File: config.mk
export PLATFORM = asap7
export DESIGN_NAME = load_store_unit
export DESIGN_NICKNAME = d
export VERILOG_FILES = /design/src/rtl/load_store_unit.sv
export SDC_FILE = /design/constraint.sdc
export NUM_CORES = 1
export LEC_CHECK = 0
export BUFFER_PORTS_ARGS = -buffer_cell BUFx4_ASAP7_75t_R
export CAP_MARGIN = 20
export CORE_MARGIN = 1.2
export CORE_UTILIZATION = 40
export CORNER = BC
export CTS_CLUSTER_SIZE = 14
export DETAILED_ROUTE_END_ITERATION = 10
export PLACE_DENSITY = 0.65
export SLEW_MARGIN = 20
export SYNTH_ARGS = -nofsm -noshare
export SYNTH_HDL_FRONTEND = slang
export SYNTH_SLANG_ARGS = --single-unit
File: constraint.sdc
# times in ps, capacitances in fF
create_clock -name clk -period 400 [get_ports clk]
set_input_delay 80 -clock clk [delete_from_list [all_inputs] [get_ports clk]]
set_output_delay 80 -clock clk [all_outputs]
set_load 1 [all_outputs]
File: src/rtl/load_store_unit.sv
// Load/store unit between the core memory stage and a word-wide data memory.
// Sub-word stores are done as read-modify-write; loads are sign/zero extended.
module load_store_unit #(
  parameter bit MISALIGN_TRAP = 1'b1
) (
  input  logic        clk,
  input  logic        rst_n,
  input  logic        req_valid,
  output logic        req_ready,
  input  logic        req_we,
  input  logic [2:0]  req_funct3,
  input  logic [31:0] req_addr,
  input  logic [31:0] req_wdata,
  output logic        resp_valid,
  output logic        resp_err,
  output logic [31:0] resp_rdata,
  output logic        mem_write_en,
  output logic [31:0] mem_addr,
  output logic [31:0] mem_write_data,
  input  logic [31:0] mem_read_data
);

  typedef enum logic [2:0] {IDLE, LD_RD, RMW_RD, ST_WR, DONE} state_t;

  state_t      state_q, state_d;
  logic        we_q, we_d;
  logic [2:0]  f3_q, f3_d;
  logic [31:0] addr_q, addr_d;
  logic [31:0] wdata_q, wdata_d;
  logic [31:0] merged_q, merged_d;
  logic [31:0] rdata_q, rdata_d;
  logic        err_q, err_d;

  function automatic logic is_illegal(input logic we, input logic [2:0] f3);
    if (we) return !(f3 == 3'b000 || f3 == 3'b001 || f3 == 3'b010);
    else    return (f3 == 3'b011 || f3 == 3'b110 || f3 == 3'b111);
  endfunction

  function automatic logic is_misaligned(input logic [2:0] f3, input logic [1:0] a);
    case (f3)
      3'b001, 3'b101: return a[0];
      3'b010:         return a != 2'b00;
      default:        return 1'b0;
    endcase
  endfunction

  function automatic logic [31:0] align_addr(input logic [2:0] f3, input logic [31:0] a);
    case (f3)
      3'b001, 3'b101: return {a[31:1], 1'b0};
      3'b010:         return {a[31:2], 2'b00};
      default:        return a;
    endcase
  endfunction

  // Halfword lanes are always aligned here, so shifting by the byte offset works for both sizes.
  function automatic logic [31:0] load_extend(input logic [2:0] f3, input logic [1:0] a,
                                              input logic [31:0] w);
    logic [31:0] sh;
    sh = w >> {a, 3'b000};
    case (f3)
      3'b000:  return {{24{sh[7]}}, sh[7:0]};
      3'b001:  return {{16{sh[15]}}, sh[15:0]};
      3'b100:  return {24'h0, sh[7:0]};
      3'b101:  return {16'h0, sh[15:0]};
      default: return w;
    endcase
  endfunction

  function automatic logic [31:0] store_merge(input logic [2:0] f3, input logic [1:0] a,
                                              input logic [31:0] old, input logic [31:0] wd);
    logic [31:0] mask, data;
    if (f3 == 3'b000) begin
      mask = 32'h0000_00FF << {a, 3'b000};
      data = {24'h0, wd[7:0]} << {a, 3'b000};
    end else begin
      mask = 32'h0000_FFFF << {a[1], 4'b0000};
      data = {16'h0, wd[15:0]} << {a[1], 4'b0000};
    end
    return (old & ~mask) | (data & mask);
  endfunction

  always_comb begin
    state_d  = state_q;
    we_d     = we_q;
    f3_d     = f3_q;
    addr_d   = addr_q;
    wdata_d  = wdata_q;
    merged_d = merged_q;
    rdata_d  = rdata_q;
    err_d    = err_q;
    case (state_q)
      IDLE: begin
        if (req_valid) begin
          we_d    = req_we;
          f3_d    = req_funct3;
          wdata_d = req_wdata;
          addr_d  = MISALIGN_TRAP ? req_addr : align_addr(req_funct3, req_addr);
          if (is_illegal(req_we, req_funct3) ||
              (MISALIGN_TRAP && is_misaligned(req_funct3, req_addr[1:0]))) begin
            err_d   = 1'b1;
            state_d = DONE;
          end else if (!req_we) begin
            state_d = LD_RD;
          end else if (req_funct3 == 3'b010) begin
            state_d = ST_WR;
          end else begin
            state_d = RMW_RD;
          end
        end
      end
      LD_RD: begin
        rdata_d = load_extend(f3_q, addr_q[1:0], mem_read_data);
        err_d   = 1'b0;
        state_d = DONE;
      end
      RMW_RD: begin
        merged_d = store_merge(f3_q, addr_q[1:0], mem_read_data, wdata_q);
        state_d  = ST_WR;
      end
      ST_WR: begin
        err_d   = 1'b0;
        state_d = DONE;
      end
      DONE:    state_d = IDLE;
      default: state_d = IDLE;
    endcase
  end

  always_ff @(posedge clk or negedge rst_n) begin
    if (!rst_n) begin
      state_q  <= IDLE;
      we_q     <= 1'b0;
      f3_q     <= 3'b000;
      addr_q   <= 32'h0;
      wdata_q  <= 32'h0;
      merged_q <= 32'h0;
      rdata_q  <= 32'h0;
      err_q    <= 1'b0;
    end else begin
      state_q  <= state_d;
      we_q     <= we_d;
      f3_q     <= f3_d;
      addr_q   <= addr_d;
      wdata_q  <= wdata_d;
      merged_q <= merged_d;
      rdata_q  <= rdata_d;
      err_q    <= err_d;
    end
  end

  // Write strobe comes straight from state so an async reset kills it before the memory's falling edge.
  assign req_ready      = (state_q == IDLE);
  assign resp_valid     = (state_q == DONE);
  assign resp_err       = err_q;
  assign resp_rdata     = rdata_q;
  assign mem_write_en   = (state_q == ST_WR) && we_q;
  assign mem_addr       = {2'b00, addr_q[31:2]};
  assign mem_write_data = (state_q == ST_WR) ? ((f3_q == 3'b010) ? wdata_q : merged_q) : 32'h0;

endmodule

Yosys cells after proc, flatten, opt, wreduce, memory -nomap -nowiden
Cells that the tools add are included.
Word-level totals
  flip-flop bits (word level): 136
  bits of input ports: 103
  output and inout bits: 100
Cells by class
  equal/unequal tests: 16
  shift-type cells: 5
  mux-type cells: 21
  bitwise logic cells: 4
  reductions and logical operators: 16
Operator list (count)
  $mux W32: 6
  $pmux W32 S4: 1
  $and A32 B32 Y32: 2
  $not A32 Y32: 1
  $or A32 B32 Y32: 1
  $shl A16 B5 Y32: 1
  $shl A16 B5 Y32 const A: 1
  $shl A8 B5 Y32: 1
  $shl A8 B5 Y32 const A: 1
  $shr A32 B5 Y16: 1
  $eq A3 B3 Y1 const B: 6
  $eq A3 B2 Y1 const B: 5
  $eq A3 B1 Y1 const B: 3
  $logic_not A3 Y1: 3
  $pmux W3 S3: 1
  $mux W1: 8
  $mux W3: 2
  $logic_or A1 B1 Y1: 5
  $pmux W1 S2: 2
  $reduce_bool A2 Y1: 2
  $reduce_or A2 Y1: 2
  $reduce_and A3 Y1: 1
  $mux W2: 1
  $ne A2 B1 Y1 const B: 1
  4 further kinds: 4

Logic depth before layout (Yosys ltp)
Gate-level depths: netlist (run 1).
  depth after elaboration: 11
  mapped depth: 9
  depth with buffers taken out: 5

Worst setup path after synthesis (run 1)
No wires, ideal clock.
  kind: flip-flop to output port
  start: reg f3_q[1]
  end: out mem_write_data[10]
  arrival: 178.2 ps
  data required time: 320.0 ps
  path slack: 141.8 ps
  stages on the path, launching flop included: 8
  path buffers: 3
  path through: DFFASRHQNx1 > BUFx6f > INVx2 > AND3x1 > BUFx2 > BUFx2 > NAND2x1 > OA211x2
On the way
  word-level cells in the longest chain between the ends: 3
RTL lines
  start, declared: RTL line 27  | logic [2:0] f3_q, f3_d;
  start signal, assigned: RTL line 133  | f3_q <= 3'b000;
  start signal, assigned: RTL line 142  | f3_q <= f3_d;
  $eq A3 B2 Y1: RTL line 158  | assign mem_write_data = (state_q == ST_WR) ? ((f3_q == 3'b010) ? wdata_q : merged_q) : 32'h0;
  $mux W32 (2 in a row): RTL line 158
  end, declared: RTL line 19  | output logic [31:0] mem_write_data,
Every way passes these cells.

Final worst setup path (run 1)
  start: reg f3_q[2]
  end: out mem_write_data[7]
Same word-level chain as after synthesis.

==> reports/metrics.yaml, run 1 <==
final_layout:
  nets: 1176
  fill_cells: 1433
  area_growth_syn_to_layout_pct: 26.26
  instances_no_fill: 1206
  n_antenna_cell: 0
  layout-drive-gt1-share_pct: 31.86
sta:
  finClkSkew_ps: 3.444
  tns_ps: 0
  slew_viol_final: 0
  slew_headroom_pct: 25.05
  timing.fmax_ghz: 2.727
  worst_slew_pin_slew_ps: 239.8
  fin_ws_ps: 33.30
  period_minus_slack_ps: 366.7
  hold_slack_ps: 33.00
  rsz0062_at_grt: "false"
  min_period_over_period_pct: 91.68
  hold_violations: 0
  setup_viol: 0
worst_setup_path:
  cp.arrival_ps: 287
  worstSetupStartpoint: "f3_q[2]"
  critPathRequiredTime_ps: 320
  r2r_setup_slack_ps: 117
  cp_max_fo: 29
  timing.rr.end: "merged_q[3]"
  endpoint_kind: "primary output"
  path_class: "flip-flop to primary output"
  regToRegStartpoint: "f3_q[1]"
  ff2ff_path_depth: 6
  crit_path_start_kind: "flip-flop"
detailed_routing:
  viasPerCell: 6.934
  vias: 8362
  routed_wirelength_microns: 2786
  initialDrtViolationCount: 264
  drc: 0
  wl_per_cell_microns: 2.310
  drt_first_pass_iters: 4
  ant_nets: 0
synth:
  synth_flop_cell: "DFFASRHQNx1"
  synth.most_common_cell: "DFFASRHQNx1"
  yosysUniqueCellTypes: 31
  ys_seq_area_share_pct: 47.02
  syn_avg_cell_area_sq_um: 0.1379
  synth_top_cell_by_area: "DFFASRHQNx1"
  ys_ff_latch: 136
  netlist_area_sq_um: 109.6
  yosysWarnings: 1
  postSynthCellCount: 795
  synth.top_cell.area_share_pct: 47.02
  synth_area_leaders: "DFFASRHQNx1 47%, AO21x1 7.3%, NOR2x1 6.2%, OA211x2 6.1%, NAND2x1 5.4%"
  async_flop_share_pct: 100.0
  synth_common_cells: "136 x DFFASRHQNx1, 106 x INVx1, 92 x AO21x1, 78 x NOR2x1, 75 x BUFx2"
global_routing:
  grtUsagem2_pct: 22.37
  gr-usage-m4_pct: 4.724
  grt_use_m3_pct: 16.07
  grt_start_max_net_pins: 93
  first_global_vias: 7399
  grt_pass1_wl_microns: 4200
  gr-usage-all-layers_pct: 9.201
  grt-ovfl-total: 0
  busiest_layer: "M2"
floorplan:
  fp-row-count: 60
  die_y_microns: 18.96
  fp.coreArea_sq_um: 266.8
  start_util_pct: 41.09
  die_x_microns: 18.96
  dieArea_sq_um: 359.3
  ioPinCount: 203
clock_network:
  numCtsBuffers: 17
  holdBufCountCts: 0
  htree_levels: 4
  clkLatencyLatePin_ps: 63
  cts_root_buffer: "BUFx4"
  cts_resized: 0
  postCtsSetupRepairBufs: 0
  clk_path_buf_depth: 2
  cts_sinks: 136
  clk_pin_slew_worst_paths_ps: 15
  cts_tree: "done"
power:
  max-vdd-ir-drop_v: 0.007566
  finalPower_mw: 3.150
  p_leak_nw: 70.55
  p_per_area_mw_per_mm2: 22750
run:
  max_cap_viol_count: 0
status:
  status: "completed"
place:
  place_ws_ps: 101.0
  dp_cells: 1174
  portBuffers: 200
  place.gp.congestion: 0.5569
  dp_hpwl_microns: 2096
worst_hold_path:
  min-delay-start: "req_wdata[30]"
  min_path_type: "input pin to flip-flop"
  hold_end: "wdata_q[30]"
  holdPathStages: 2
## kinds of logic after synthesis
kind of cell / share of synthesized area (%)
compound gates: 25.63
buf+inv: 10.76
other cells: 0.07979
simple gates: 16.52
flops: 47.02
## power by group
group	switching, mW	leakage, nW	internal [mW]
clock network	0.223	4.47	0.299
registers	0.250	15.9	0.896
logic	0.723	50.2	0.758
total	1.20	70.5	1.95
## layout make-up
type | count | area, sq um | area share, %
multi-input combinational | 463 | 46.28 | 33.43
clock buffer | 23 | 4.170 | 3.012
tie | 138 | 6.036 | 4.360
timing repair buffer | 210 | 21.40 | 15.46
sequential | 136 | 51.55 | 37.24
clock inverter | 9 | 0.8019 | 0.5793
inverter | 107 | 4.695 | 3.391
tap | 120 | 3.499 | 2.528
## worst max-delay path by stage
stage | endpoint | slack [ps] | depth (start not counted)
2_1_floorplan | mem_write_data[10] | 142 | 7
3_3_place_gp | mem_write_data[9] | 102 | 5
3_5_place_dp | mem_write_data[7] | 101 | 5
4_1_cts | mem_write_data[7] | 34 | 5
5_1_grt | mem_write_data[7] | 26 | 5
6_report | mem_write_data[7] | 33 | 5
## critical path, cell delays in order, from the launching register on
cell	delay, ps
DFFASRHQNx1	59
AND3x2	61
BUFx3	41
NAND2x1	9
OA211x2	27
BUFx4	20
## sequential cells by signal, summed over array words and instances, names as in the netlist
register and count:
merged_q 32, we_q 1, resp_rdata 32, state_q 3
wdata_q 32, resp_err 1, addr_q 32, f3_q 3
## cell usage in the layout (no fill, tap or decap), types with 7 or more instances in the layout
| cell type | n |
|---|---|
| AND3x1 | 7 |
| BUFx10 | 16 |
| AO221x1 | 9 |
| NAND2x1 | 68 |
| DFFASRHQNx1 | 136 |
| AO32x1 | 15 |
| INVx1 | 106 |
| TIEHIx1 | 136 |
| AO21x1 | 92 |
| BUFx3 | 8 |
| OAI21x1 | 18 |
| AO22x1 | 7 |
| OR3x1 | 27 |
| BUFx4 | 201 |
| AOI21x1 | 18 |
| NOR2x1 | 78 |
| OA21x2 | 24 |
| OA211x2 | 57 |
| AND2x2 | 17 |
| AOI22x1 | 16 |
## metrics by stage
step | utilization [%] | instance area (sq um)
finish | 51.89 | 138.4
global route | 51.89 | 138.4
CTS | 51.89 | 138.4
detailed placement | 50.02 | 133.5
global placement | 50.02 | 133.5
floorplan | - | 115.6
## per-layer routing
| layer | wire length, microns | vias up | share of wire (%) |
|---|---|---|---|
| M7 | 0 | - | 0 |
| M6 | 0 | 0 | 0 |
| M5 | 99 | 0 | 3.6 |
| M4 | 414 | 103 | 15 |
| M3 | 1205 | 683 | 43 |
| M2 | 1066 | 4527 | 38 |
| M1 | - | 3049 | - |
(Power assumes the default switching activity.)
==> inputs of run 2 (changes only) <==
--- a/config.mk
+++ b/config.mk
@@ -13,6 +13,7 @@
 export CTS_CLUSTER_SIZE = 14
 export DETAILED_ROUTE_END_ITERATION = 10
 export PLACE_DENSITY = 0.65
+export SKIP_LAST_GASP = 1
 export SLEW_MARGIN = 20
 export SYNTH_ARGS = -nofsm -noshare
 export SYNTH_HDL_FRONTEND = slang
==> constraint.sdc (replaced) <==
# times in ps, capacitances in fF
create_clock -name clk -period 400 [get_ports clk]
set_input_delay 120 -clock clk [delete_from_list [all_inputs] [get_ports clk]]
set_output_delay 120 -clock clk [all_outputs]
set_load 1 [all_outputs]
==> reports/metrics.yaml, run 2 (synthesized netlist as in run 1, its figures left out) <==
detailed_routing:
  initialDrtViolationCount: 216  # was 264
  wl_per_cell_microns: 2.301  # was 2.310 microns
  ant_nets: 0  # unchanged
  drt_first_pass_iters: 4  # unchanged
  vias: 8397  # was 8362
  routed_wirelength_microns: 2777  # was 2786 microns
  drc: 0  # unchanged
  viasPerCell: 6.957  # was 6.934
final_layout:
  area_growth_syn_to_layout_pct: 26.54  # was 26.26%
  n_antenna_cell: 0  # unchanged
  layout-drive-gt1-share_pct: 32.01  # was 31.86%
  layout_common_cells: "201 x BUFx4, 136 x DFFASRHQNx1, 136 x TIEHIx1"  # unchanged
  seq_area_sq_um: 51.55  # unchanged
  instances_no_fill: 1207  # was 1206
  fill_cells: 1458  # was 1433
  layout.cells.most_common: "BUFx4"  # unchanged
  nets: 1177  # was 1176
  multi_input_area_sq_um: 46.29  # was 46.28 sq um
  postLayoutCellArea_sq_um: 138.7  # was 138.4 sq um
worst_setup_path:
  cp_slowest_stage_delay_ps: 59  # was 61 ps
  cp_max_fo: 24  # was 29
  path_cells: "AND3x2, BUFx3, NAND2x1, OA211x2, BUFx4"  # unchanged
  critPathRequiredTime_ps: 280  # was 320 ps
  path_class: "flip-flop to primary output"  # unchanged
  crit_path_start_kind: "flip-flop"  # unchanged
  endpoint_kind: "primary output"  # unchanged
  cpMaxStageDelayCell: "DFFASRHQNx1"  # was AND3x2
  cp.arrival_ps: 266  # was 287 ps
clock_network:
  postCtsSetupRepairBufs: 0  # unchanged
  holdBufCountCts: 0  # unchanged
  cts_root_buffer: "BUFx4"  # unchanged
  htree_levels: 4  # unchanged
  numCtsBuffers: 17  # unchanged
  clk_path_buf_depth: 2  # unchanged
  clkLatencyLatePin_ps: 61  # was 63 ps
  clk_pin_slew_worst_paths_ps: 11  # was 15 ps
  cts_tree: "done"  # unchanged
  cts_sinks: 136  # unchanged
floorplan:
  fp.coreArea_sq_um: 266.8  # unchanged
  dieArea_sq_um: 359.3  # unchanged
  die_x_microns: 18.96  # unchanged
  start_util_pct: 41.09  # unchanged
  ioPinCount: 203  # unchanged
  die_y_microns: 18.96  # unchanged
  fp-row-count: 60  # unchanged
power:
  switchingPower_mw: 1.195  # was 1.197 mW
  p_sw_share_pct: 37.97  # was 37.99%
  p_leak_nw: 70.87  # was 70.55 nW
  seqPwrFrac_pct: 36.4  # about the same
  p_per_area_mw_per_mm2: 22690  # was 22750 mW/mm^2
  clockPowerShare_pct: 16.7  # was 16.6%
  max-vdd-ir-drop_v: 0.007534  # was 0.007566 V
  internal_power_mw: 1.953  # about the same
  pwr-share-comb_pct: 46.9  # was 47.0%
sta:
  hold_slack_ps: 38.57  # was 33.00 ps
  rsz0062_at_grt: "false"  # unchanged
  worst_slew_pin_slew_ps: 198.5  # was 239.8 ps
  slew_viol_final: 0  # unchanged
  tns_ps: 0  # unchanged
  setup_viol: 0  # unchanged
  period_minus_slack_ps: 386.4  # was 366.7 ps
  hold_violations: 0  # unchanged
  slew_headroom_pct: 37.97  # was 25.05%
  finClkSkew_ps: 3.563  # was 3.444 ps
  timing.fmax_ghz: 2.588  # was 2.727 GHz
  min_period_over_period_pct: 96.61  # was 91.68%
place:
  dp_hpwl_microns: 2099  # was 2096 microns
  placed_area_sq_um: 133.7  # was 133.5 sq um
  place.gp.congestion: 0.5515  # was 0.5569
  portBuffers: 200  # unchanged
  dp_cells: 1175  # was 1174
global_routing:
  grt_start_max_net_pins: 80  # was 93
  grt-ovfl-total: 0  # unchanged
  first_global_vias: 7361  # was 7399
  grt_pass1_wl_microns: 4224  # was 4200 microns
  gr-usage-all-layers_pct: 9.187  # was 9.201%
worst_hold_path:
  min_path_type: "flip-flop to flip-flop"  # was input pin to flip-flop
status:
  status: "completed"  # unchanged
run:
  max_cap_viol_count: 0  # unchanged
==> run 2: cell count changes in the layout (fill, tap and decap cells not counted), sizes merged <==
cell,change
BUF,+1
==> run 2: what timing repair did <==
action / 4_1_cts / 5_1_grt
gates resized for setup: 0 / 1
endpoints found under the hold margin: 0 / 0
endpoints found under the setup margin: 0 / 32
==> run 2: critical path: cells and delay by family (launching register included) <==
kind,cells,cell delay (ps)
AOI/OAI and AO/OA,1,27
DFF,1,59
and+or+nand+nor,2,56
buffers and inverters,2,55
==> run 2: stage by stage <==
step	utilization, %	worst slack (ps)	power [mW]
after floorplan	-	101.8	2.308
after global placement	50.10	72.56	2.624
after detailed placement	50.10	70.25	2.630
after CTS	51.99	4.340	3.158
after global routing	52.00	3.917	3.265
final	52.00	13.57	3.148
==> run 2: area by class of cell <==
type | count | area share [%]
multi-input cells | 463 | 33.36
well taps | 120 | 2.522
inverters | 107 | 3.384
flip-flops and latches | 136 | 37.16
tie cells | 138 | 4.351
clock buffers | 23 | 3.079
repair buffers | 211 | 15.57
clock inverters | 9 | 0.5675
==> run 2: per-layer routing <==
metal | share of wire (%) | up-vias | wire length, microns | track usage [%]
M4 | 14 | 96 | 396 | 5.003
M1 | - | 3051 | - | -
M5 | 3.3 | 0 | 92 | 2.446
M2 | 39 | 4629 | 1080 | 22.19
M7 | 0 | - | 0 | 0
M3 | 44 | 621 | 1208 | 16.05
M6 | 0 | 0 | 0 | 0
==> run 2: power groups by stage <==
stage / clock network [mW] / registers, mW / logic [mW]
after floorplan: 0 / 1.09 / 1.21
after global placement: 0 / 1.15 / 1.47
after detailed placement: 0 / 1.15 / 1.48
after CTS: 0.532 / 1.15 / 1.48
after global routing: 0.549 / 1.16 / 1.55
final: 0.526 / 1.15 / 1.48
==> run 2: path summary, 6_finish.rpt <==
check | to | slack (ps) | cells after the start | start
min | resp_rdata[21] | 39 | 1 | resp_rdata[21]
max in group asynchronous | resp_err | 257 | 2 | rst_n
max | mem_write_data[2] | 14 | 5 | f3_q[2]
max reg2reg | merged_q[20] | 116 | 6 | f3_q[1]
min reg2reg | resp_rdata[21] | 39 | 1 | resp_rdata[21]
min in group asynchronous | resp_rdata[24] | 52 | 1 | rst_n
==> inputs of run 3 (changes only) <==
--- a/config.mk
+++ b/config.mk
@@ -6,13 +6,13 @@
 export NUM_CORES = 1
 export LEC_CHECK = 0
 export BUFFER_PORTS_ARGS = -buffer_cell BUFx4_ASAP7_75t_R
-export CAP_MARGIN = 20
+export CAP_MARGIN = 0
 export CORE_MARGIN = 1.2
-export CORE_UTILIZATION = 40
+export CORE_UTILIZATION = 50
 export CORNER = BC
 export CTS_CLUSTER_SIZE = 14
 export DETAILED_ROUTE_END_ITERATION = 10
-export PLACE_DENSITY = 0.65
+export PLACE_DENSITY = 0.77
 export SKIP_LAST_GASP = 1
 export SLEW_MARGIN = 20
 export SYNTH_ARGS = -nofsm -noshare
==> reports/metrics.yaml, run 3 (synthesized netlist as in run 1, its figures left out) <==
final_layout:
  layout_common_cells: "201 x BUFx4, 136 x DFFASRHQNx1, 136 x TIEHIx1"  # unchanged
  nets: 1177  # unchanged
  fill_cells: 1174  # was 1458
  n_antenna_cell: 0  # unchanged
  area_growth_syn_to_layout_pct: 26.36  # was 26.54%
  multi_input_area_sq_um: 46.29  # unchanged
  seq_area_sq_um: 51.55  # unchanged
  layout.cells.most_common: "BUFx4"  # unchanged
  layout-drive-gt1-share_pct: 32.01  # unchanged
place:
  place.gp.congestion: 0.5862  # was 0.5515
  place_ws_ps: 72.19  # was 70.25 ps
  dp_hpwl_microns: 1994  # was 2099 microns
  portBuffers: 200  # unchanged
detailed_routing:
  viasPerCell: 7.018  # was 6.957
  routed_wirelength_microns: 2620  # was 2777 microns
  wl_m2_microns: 906  # was 1080 microns
  drt_first_pass_iters: 4  # unchanged
  routed-wl-m4_microns: 401  # was 396 microns
  initialDrtViolationCount: 287  # was 216
  wl_per_cell_microns: 2.192  # was 2.301 microns
  drc: 0  # unchanged
  wl_m3_microns: 1170  # was 1208 microns
  ant_nets: 0  # unchanged
  vias: 8386  # was 8397
clock_network:
  cts_tree: "done"  # unchanged
  cts_sinks: 136  # unchanged
  cts_resized: 0  # unchanged
  clk_pin_slew_worst_paths_ps: 12  # was 11 ps
  postCtsSetupRepairBufs: 0  # unchanged
  cts_root_buffer: "BUFx4"  # unchanged
  clkLatencyLatePin_ps: 63  # was 61 ps
  htree_levels: 4  # unchanged
  clk_path_buf_depth: 2  # unchanged
  numCtsBuffers: 17  # unchanged
  holdBufCountCts: 0  # unchanged
power:
  p_per_area_mw_per_mm2: 22830  # was 22690 mW/mm^2
  p_leak_nw: 71.05  # was 70.87 nW
  max-vdd-ir-drop_v: 0.006630  # was 0.007534 V
  finalPower_mw: 3.163  # was 3.148 mW
worst_setup_path:
  path_cells: "AND3x2, BUFx3, NAND2x1, OA211x2, BUFx4"  # unchanged
  crit_path_start_kind: "flip-flop"  # unchanged
  cp_max_fo: 40  # was 24
  cp_top_family: "flip-flops"  # unchanged
  path_class: "flip-flop to primary output"  # unchanged
  critPathRequiredTime_ps: 280  # about the same
  endpoint_kind: "primary output"  # unchanged
  cpMaxStageDelayCell: "DFFASRHQNx1"  # unchanged
  cp.arrival_ps: 268  # was 266 ps
  cp_num_buf_inv: 2  # unchanged
  r2r_setup_slack_ps: 119  # was 116 ps
  cp_slowest_stage_delay_ps: 58  # was 59 ps
sta:
  tns_ps: 0  # unchanged
  rsz0062_at_grt: "false"  # unchanged
  finClkSkew_ps: 4.534  # was 3.563 ps
  slew_viol_final: 0  # unchanged
  hold_violations: 0  # unchanged
  period_minus_slack_ps: 387.6  # was 386.4 ps
  slew_headroom_pct: 37.10  # was 37.97%
  hold_slack_ps: 38.36  # was 38.57 ps
  setup_viol: 0  # unchanged
  worst_slew_pin_slew_ps: 201.3  # was 198.5 ps
  min_period_over_period_pct: 96.91  # was 96.61%
  fin_ws_ps: 12.38  # was 13.57 ps
  timing.fmax_ghz: 2.580  # was 2.588 GHz
floorplan:
  start_util_pct: 51.01  # was 41.09%
  die_y_microns: 17.21  # was 18.96 microns
  fp.coreArea_sq_um: 214.9  # was 266.8 sq um
  dieArea_sq_um: 296.1  # was 359.3 sq um
  die_x_microns: 17.21  # was 18.96 microns
  ioPinCount: 203  # unchanged
  fp-row-count: 54  # was 60
status:
  status: "completed"  # unchanged
global_routing:
  first_global_vias: 7584  # was 7361
  grt-ovfl-total: 0  # unchanged
  gr-usage-all-layers_pct: 10.68  # was 9.187%
  grt_pass1_wl_microns: 4069  # was 4224 microns
  grt_start_max_net_pins: 72  # was 80
run:
  max_cap_viol_count: 0  # unchanged
worst_hold_path:
  min_path_type: "flip-flop to flip-flop"  # unchanged
==> run 3: area by class of cell <==
| type | count | share of cell area, % |
|---|---|---|
| Tie cell | 138 | 4.357 |
| Inverter | 107 | 3.389 |
| Clock inverter | 11 | 0.7367 |
| Timing Repair Buffer | 211 | 15.55 |
| Sequential cell | 136 | 37.21 |
| Clock buffer | 21 | 3.063 |
| Tap cell | 108 | 2.273 |
| Multi-Input combinational cell | 463 | 33.41 |
==> run 3: power by group <==
part / switching, mW / internal (mW) / leakage, nW
sequential: 0.247 / 0.896 / 15.9
combinational: 0.722 / 0.753 / 50.3
clock: 0.231 / 0.315 / 4.83
total: 1.20 / 1.96 / 71.1
==> run 3: routing by layer <==
layer,track usage (%),up-vias,part of all wire (%)
M7,0,-,0
M6,0,0,0
M5,4.171,2,5.4
M4,5.419,130,15
M3,19.23,690,45
M2,24.24,4513,35
M1,-,3051,-
==> run 3: path summary, 6_finish.rpt <==
| path | from | cells past startpoint | endpoint |
|---|---|---|---|
| worst max-delay path | f3_q[2] | 5 | mem_write_data[17] |
| worst min-delay path | resp_rdata[24] | 1 | resp_rdata[24] |
| worst max register to register | f3_q[1] | 6 | merged_q[3] |
| worst min register to register | resp_rdata[24] | 1 | resp_rdata[24] |
| max in group asynchronous | rst_n | 2 | addr_q[30] |
| min in group asynchronous | rst_n | 1 | resp_rdata[29] |
==> run 3: through the flow <==
step | utilization [%] | std cells | area (sq um)
2_1_floorplan | - | 931 | 115.6
3_3_place_gp | 62.00 | 1163 | 133.3
3_5_place_dp | 62.00 | 1163 | 133.3
4_1_cts | 64.45 | 1195 | 138.5
5_1_grt | 64.46 | 1195 | 138.5
6_report | 64.46 | 1195 | 138.5
